[config.mk]
export PLATFORM = ihp-sg13g2
export DESIGN_NAME = mem_port_arbiter
export DESIGN_NICKNAME = d
export VERILOG_FILES = /design/src/rtl/mem_port_arbiter.sv
export SDC_FILE = /design/constraint.sdc
export NUM_CORES = 1
export LEC_CHECK = 0
export ABC_AREA = 0
export BUFFER_PORTS_ARGS = -buffer_cell sg13g2_buf_2
export CAP_MARGIN = 25
export CORE_MARGIN = 25
export CORE_UTILIZATION = 28
export CTS_BUF_LIST = sg13g2_buf_4
export CTS_CLUSTER_SIZE = 5
export DETAILED_ROUTE_END_ITERATION = 6
export PLACE_DENSITY = 0.67
export SLEW_MARGIN = 20
export SYNTH_ARGS = -nofsm -noshare
export SYNTH_HDL_FRONTEND = slang
export SYNTH_SLANG_ARGS = --single-unit
[constraint.sdc]
create_clock -name clk -period 1 [get_ports clk]
set_clock_uncertainty 0.2 [all_clocks]
set_input_delay 0.1 -clock clk [delete_from_list [all_inputs] [get_ports clk]]
set_output_delay 0.1 -clock clk [all_outputs]
set_load 0.03 [all_outputs]
[src/rtl/mem_port_arbiter.sv]
// mem_port_arbiter: shares one unified instruction/data memory between the
// multi-cycle CPU (default owner) and a debug/loader port. Debug gets the bus
// when the CPU is idle or after a bounded starvation window; while debug owns
// the bus the CPU is stalled.
module mem_port_arbiter #(
  parameter int ADDR_W       = 32,
  parameter int DATA_W       = 32,
  parameter int STARVE_LIMIT = 8
) (
  input  logic              clk,
  input  logic              reset,
  input  logic              cpu_req,
  input  logic              cpu_we,
  input  logic [ADDR_W-1:0] cpu_addr,
  input  logic [DATA_W-1:0] cpu_wdata,
  output logic              cpu_gnt,
  output logic [DATA_W-1:0] cpu_rdata,
  output logic              cpu_stall,
  input  logic              dbg_req,
  input  logic              dbg_we,
  input  logic [ADDR_W-1:0] dbg_addr,
  input  logic [DATA_W-1:0] dbg_wdata,
  input  logic              dbg_lock,
  output logic              dbg_gnt,
  output logic [DATA_W-1:0] dbg_rdata,
  output logic              dbg_rvalid,
  output logic [ADDR_W-1:0] mem_addr,
  output logic [DATA_W-1:0] mem_wdata,
  output logic              mem_read,
  output logic              mem_write,
  input  logic [DATA_W-1:0] mem_rdata
);

  localparam logic [1:0] ST_CPU    = 2'd0;
  localparam logic [1:0] ST_SWITCH = 2'd1;
  localparam logic [1:0] ST_DBG    = 2'd2;

  localparam int CNT_W = $clog2(STARVE_LIMIT + 1);
  // Counter value on the last contended cycle the CPU is allowed to win.
  localparam logic [CNT_W-1:0] STARVE_LAST = CNT_W'(STARVE_LIMIT - 1);

  logic [1:0]        state_r;
  logic [1:0]        state_nxt_s;
  logic [CNT_W-1:0]  starve_cnt_r;
  logic [CNT_W-1:0]  starve_cnt_nxt_s;
  logic [DATA_W-1:0] dbg_rdata_r;
  logic              dbg_rvalid_r;
  logic              in_cpu_s;
  logic              in_dbg_s;
  logic              cpu_gnt_s;
  logic              dbg_gnt_s;
  logic              dbg_rd_s;

  // Owner decode straight from the state register so the stall is glitch-free.
  assign in_cpu_s  = (state_r == ST_CPU);
  assign in_dbg_s  = (state_r == ST_DBG);
  assign cpu_gnt_s = in_cpu_s & cpu_req;
  assign dbg_gnt_s = in_dbg_s & dbg_req;
  assign dbg_rd_s  = dbg_gnt_s & ~dbg_we;

  assign cpu_gnt    = cpu_gnt_s;
  assign dbg_gnt    = dbg_gnt_s;
  assign cpu_stall  = (state_r == ST_SWITCH) | in_dbg_s;
  assign cpu_rdata  = mem_rdata;
  assign dbg_rdata  = dbg_rdata_r;
  assign dbg_rvalid = dbg_rvalid_r;

  // Memory-side mux: the owner drives address/data, strobes only on a grant.
  always_comb begin
    mem_addr  = cpu_addr;
    mem_wdata = cpu_wdata;
    if (in_dbg_s) begin
      mem_addr  = dbg_addr;
      mem_wdata = dbg_wdata;
    end else begin
      mem_addr  = cpu_addr;
      mem_wdata = cpu_wdata;
    end
    mem_read  = (cpu_gnt_s & ~cpu_we) | (dbg_gnt_s & ~dbg_we);
    // Writes are blocked while reset is held so nothing corrupts memory.
    mem_write = reset & ((cpu_gnt_s & cpu_we) | (dbg_gnt_s & dbg_we));
  end

  // Next-state and starvation-counter decode.
  always_comb begin
    state_nxt_s      = state_r;
    starve_cnt_nxt_s = starve_cnt_r;
    case (state_r)
      ST_CPU: begin
        if (dbg_req & (~cpu_req | (starve_cnt_r == STARVE_LAST))) begin
          state_nxt_s = ST_SWITCH;
        end else begin
          state_nxt_s = ST_CPU;
        end
        if (!dbg_req) begin
          starve_cnt_nxt_s = '0;
        end else if (cpu_req) begin
          starve_cnt_nxt_s = starve_cnt_r + CNT_W'(1);
        end else begin
          starve_cnt_nxt_s = starve_cnt_r;
        end
      end
      ST_SWITCH: begin
        state_nxt_s      = ST_DBG;
        starve_cnt_nxt_s = '0;
      end
      ST_DBG: begin
        // Without lock, one access (or a withdrawn request) hands the bus back.
        if (!dbg_lock && (dbg_gnt_s || !dbg_req)) begin
          state_nxt_s = ST_CPU;
        end else begin
          state_nxt_s = ST_DBG;
        end
        starve_cnt_nxt_s = '0;
      end
      default: begin
        state_nxt_s      = ST_CPU;
        starve_cnt_nxt_s = '0;
      end
    endcase
  end

  // Ownership state and starvation counter registers.
  always_ff @(posedge clk or negedge reset) begin
    if (!reset) begin
      state_r      <= ST_CPU;
      starve_cnt_r <= '0;
    end else begin
      state_r      <= state_nxt_s;
      starve_cnt_r <= starve_cnt_nxt_s;
    end
  end

  // Debug read capture; rvalid pulses the cycle after a granted read.
  always_ff @(posedge clk or negedge reset) begin
    if (!reset) begin
      dbg_rdata_r  <= '0;
      dbg_rvalid_r <= 1'b0;
    end else begin
      dbg_rvalid_r <= dbg_rd_s;
      if (dbg_rd_s) begin
        dbg_rdata_r <= mem_rdata;
      end else begin
        dbg_rdata_r <= dbg_rdata_r;
      end
    end
  end

endmodule

==> summary.md <==
| Metric | Value |
|---|---|
| Status | `finished, violations left` |
| Violated checks | `setup timing` |
| Max-slew headroom | `90.2%` |
| Worst-skew pair later-pin latency | `0.23 ns` |
| Post-Synthesis Cells | `208` |
| Max Cap Violations | `0` |
| Count leader, synth | `mux2_1` |
| RSZ-0062 raised after global routing | `yes` |
| Max-fanout violation count | `0` |
| Pwr Density | `between 700 and 800 nW/µm²` |
| Final Cell Area | `approximately 9500 µm²` |
| Initial DRT Pass Iterations | `4` |
| Final core occ | `a little over three fifths` |
| Crit end category | `output pin` |
| DRT iter0 DRCs | `approximately 110` |
| Synthesized area per cell | `around 21 µm²` |
| Htree depth | `3` |
| Shortest period the worst path allows | `1.35 ns` |
| Routing usage on Metal3 | `17.1%` |
| Via count | `slightly below 3k` |
| Number of global-route vias before repair | `between 3k and 4k` |
| DRT Wirelength | `23000 µm` |
| Global-route wire length before repair | `29600 µm` |
| Final HPWL DP | `17400 µm` |
| Initial core utilization | `29.2%` |
| Peak Freq | `0.741 GHz` |
| Setup TNS | `-29.07 ns` |
| Area Growth Syn to Fin | `115%` |
| Initial antenna violation count | `0` |
| Largest cells by area after synthesis | `dfrbpq_1, mux2_1, buf_1` |
| Post-DP Area | `7330 µm²` |
| Leakage | `485 nW` |
| Final hold viol count | `0` |
| Synth cell types | `20` |
| Kind of critical path | `register to output pin` |
| Routability cong. | `0.681` |
| Total power | `0.00752 W` |
| N_diodes | `0` |
| Post-Syn Area | `4410 µm²` |
| # hold bufs at CTS | `36` |
| CORE AREA | `15100 µm²` |
| Synth warn | `1` |
| Hold Crit Class | `input port to register` |
| Worst-case vdd ir drop | `about 0.012 V` |
| Die H | `176 µm` |
| Max Slew Vio Count | `0` |
| Pin count of the biggest net entering global routing | `9` |
| I/O pin count | `301` |
| CTS buffer count | `9` |
| Remaining global-route overflow | `0` |
| Avg WL per Cell | `40.9 µm` |
| Post-synthesis sequential area ratio | `43.3%` |
| # DRC | `0` |
| Metal4 usage | `0.260%` |
| Total track usage | `9.28%` |
| Vias per inst | `roughly 5.2` |
| CTS tree | `done` |
| CP Data Required Time | `about 0.7 ns` |
| Final period util | `135%` |
| Synth top cells by count | `mux2_1, dfrbpq_1, buf_1` |
| # Taps | `0` |
| WP data arrival | `1.05 ns` |
| Setup Viol. Count Final | `102` |
| Top_reg_cell synth | `dfrbpq_1` |
| Syn_nets | `375` |
| IO buf count | `300` |
| Clock sinks | `39` |
| Top-area cell type share of the netlist area | `43.3%` |
| Worst-margin pin slew | `approximately 0.25 ns` |
| CTS clk-pin slew, worst paths | `0.04 ns` |
| Chip width | `176 µm` |
| Synthesized flop and latch total | `39` |
| Antenna viol nets, final | `0` |
| Root Buffer | `buf_4` |
| Site row count | `32` |
| Clock buffer depth | `2` |
| Share of layout cells above drive strength 1 | `71.0%` |
| Metal2 usage in global routing | `around a fifth` |
| Worst R2R Path Depth | `7` |
| Largest area contributor in the netlist | `dfrbpq_1` |
| Flop2flop setup slack | `-0.26 ns` |
| CP Launch Type | `register` |
| Final setup margin | `-0.349 ns` |
| Die ar. | `30800 µm²` |
| Worst Hold Depth | `4` |
| Post-Place Setup Slack | `-0.166 ns` |
| Worst-path maximum fanout | `6` |
| Grt peak-use layer | `Metal2` |
| Post-layout net count | `roughly 730` |
-- path summary, 6_finish.rpt --
kind | start | to
max reg2reg | state_r[0] | dbg_rdata[0]
min reg2reg | dbg_rdata[6] | dbg_rdata[6]
max | state_r[0] | mem_addr[7]
max in group asynchronous | reset | dbg_rdata[20]
min | dbg_we | dbg_rvalid
min in group asynchronous | reset | dbg_rdata[30]
-- state kept, by name, summed over array words and instances, names as in the netlist --
signal	flops
dbg_rdata	32
starve_cnt_r	4
state_r	2
dbg_rvalid	1
-- final cells by class --
cell class	count	area, µm²
Clock buffer	9	131
Clock inverter	1	5.44
Fill cell	681	5620
Sequential cell	39	1910
Timing Repair Buffer	388	5280
Inverter	3	16.3
Multi-Input combinational cell	123	2120
-- worst max-delay path: stages (launching register included) --
cell,delay (ns)
dfrbpq_1,0.18
nand2b_2,0.09
buf_8,0.09
buf_1,0.09
buf_8,0.09
mux2_2,0.18
buf_4,0.10
-- where the power goes --
| group | total, W | internal (W) | switching [W] |
|---|---|---|---|
| registers | 0.00310 | 0.00290 | 0.000202 |
| clock network | 0.000671 | 0.000332 | 0.000339 |
| logic | 0.00375 | 0.00198 | 0.00177 |
| total | 0.00752 | 0.00521 | 0.00231 |
-- metal layers --
layer   wire length, µm  vias up
Metal1                -     1447
Metal2            10500     1395
Metal3            11900       66
Metal4              574        0
Metal5                0        -
-- cells by family after synthesis --
group,synth area share [%]
multiplexers,39.5
buffers and inverters,11.0
flip-flops,43.3
AND/OR/NAND/NOR,4.19
XOR/XNOR,1.32
AO/OA/AOI/OAI,0.781
-- cells in the final DEF (no fill, tap or decap), drive strengths merged --
cell type / count
nand4: 4
or2: 1
a21o: 2
and2: 1
dlygate4sd2: 1
dfrbpq: 39
inv: 4
dlygate4sd3: 35
nand2: 3
nand2b: 1
xnor2: 2
xor2: 2
nor2b: 2
nor2: 6
a21oi: 1
nor3: 1
nand3: 1
mux2: 96
buf: 361
-- metrics by stage --
step / hold slack (ns) / cells
5_1_grt: -0.0172 / 563
6_report: 0.00182 / 563
3_3_place_gp: 0.0938 / 508
4_1_cts: -0.00771 / 561
2_1_floorplan: -0.0265 / 208
3_5_place_dp: 0.0980 / 508
-- what timing repair did --
| action | CTS | global route |
|---|---|---|
| pin swaps | 6 | 4 |
| setup buffers | 8 | 6 |
| endpoints found under the hold margin | 42 | 1 |
| endpoints found under the setup margin | 101 | 113 |
| gates resized for setup | 132 | 40 |
| cloned | 0 | 0 |
Note: power is estimated with default switching activity, not from simulation.
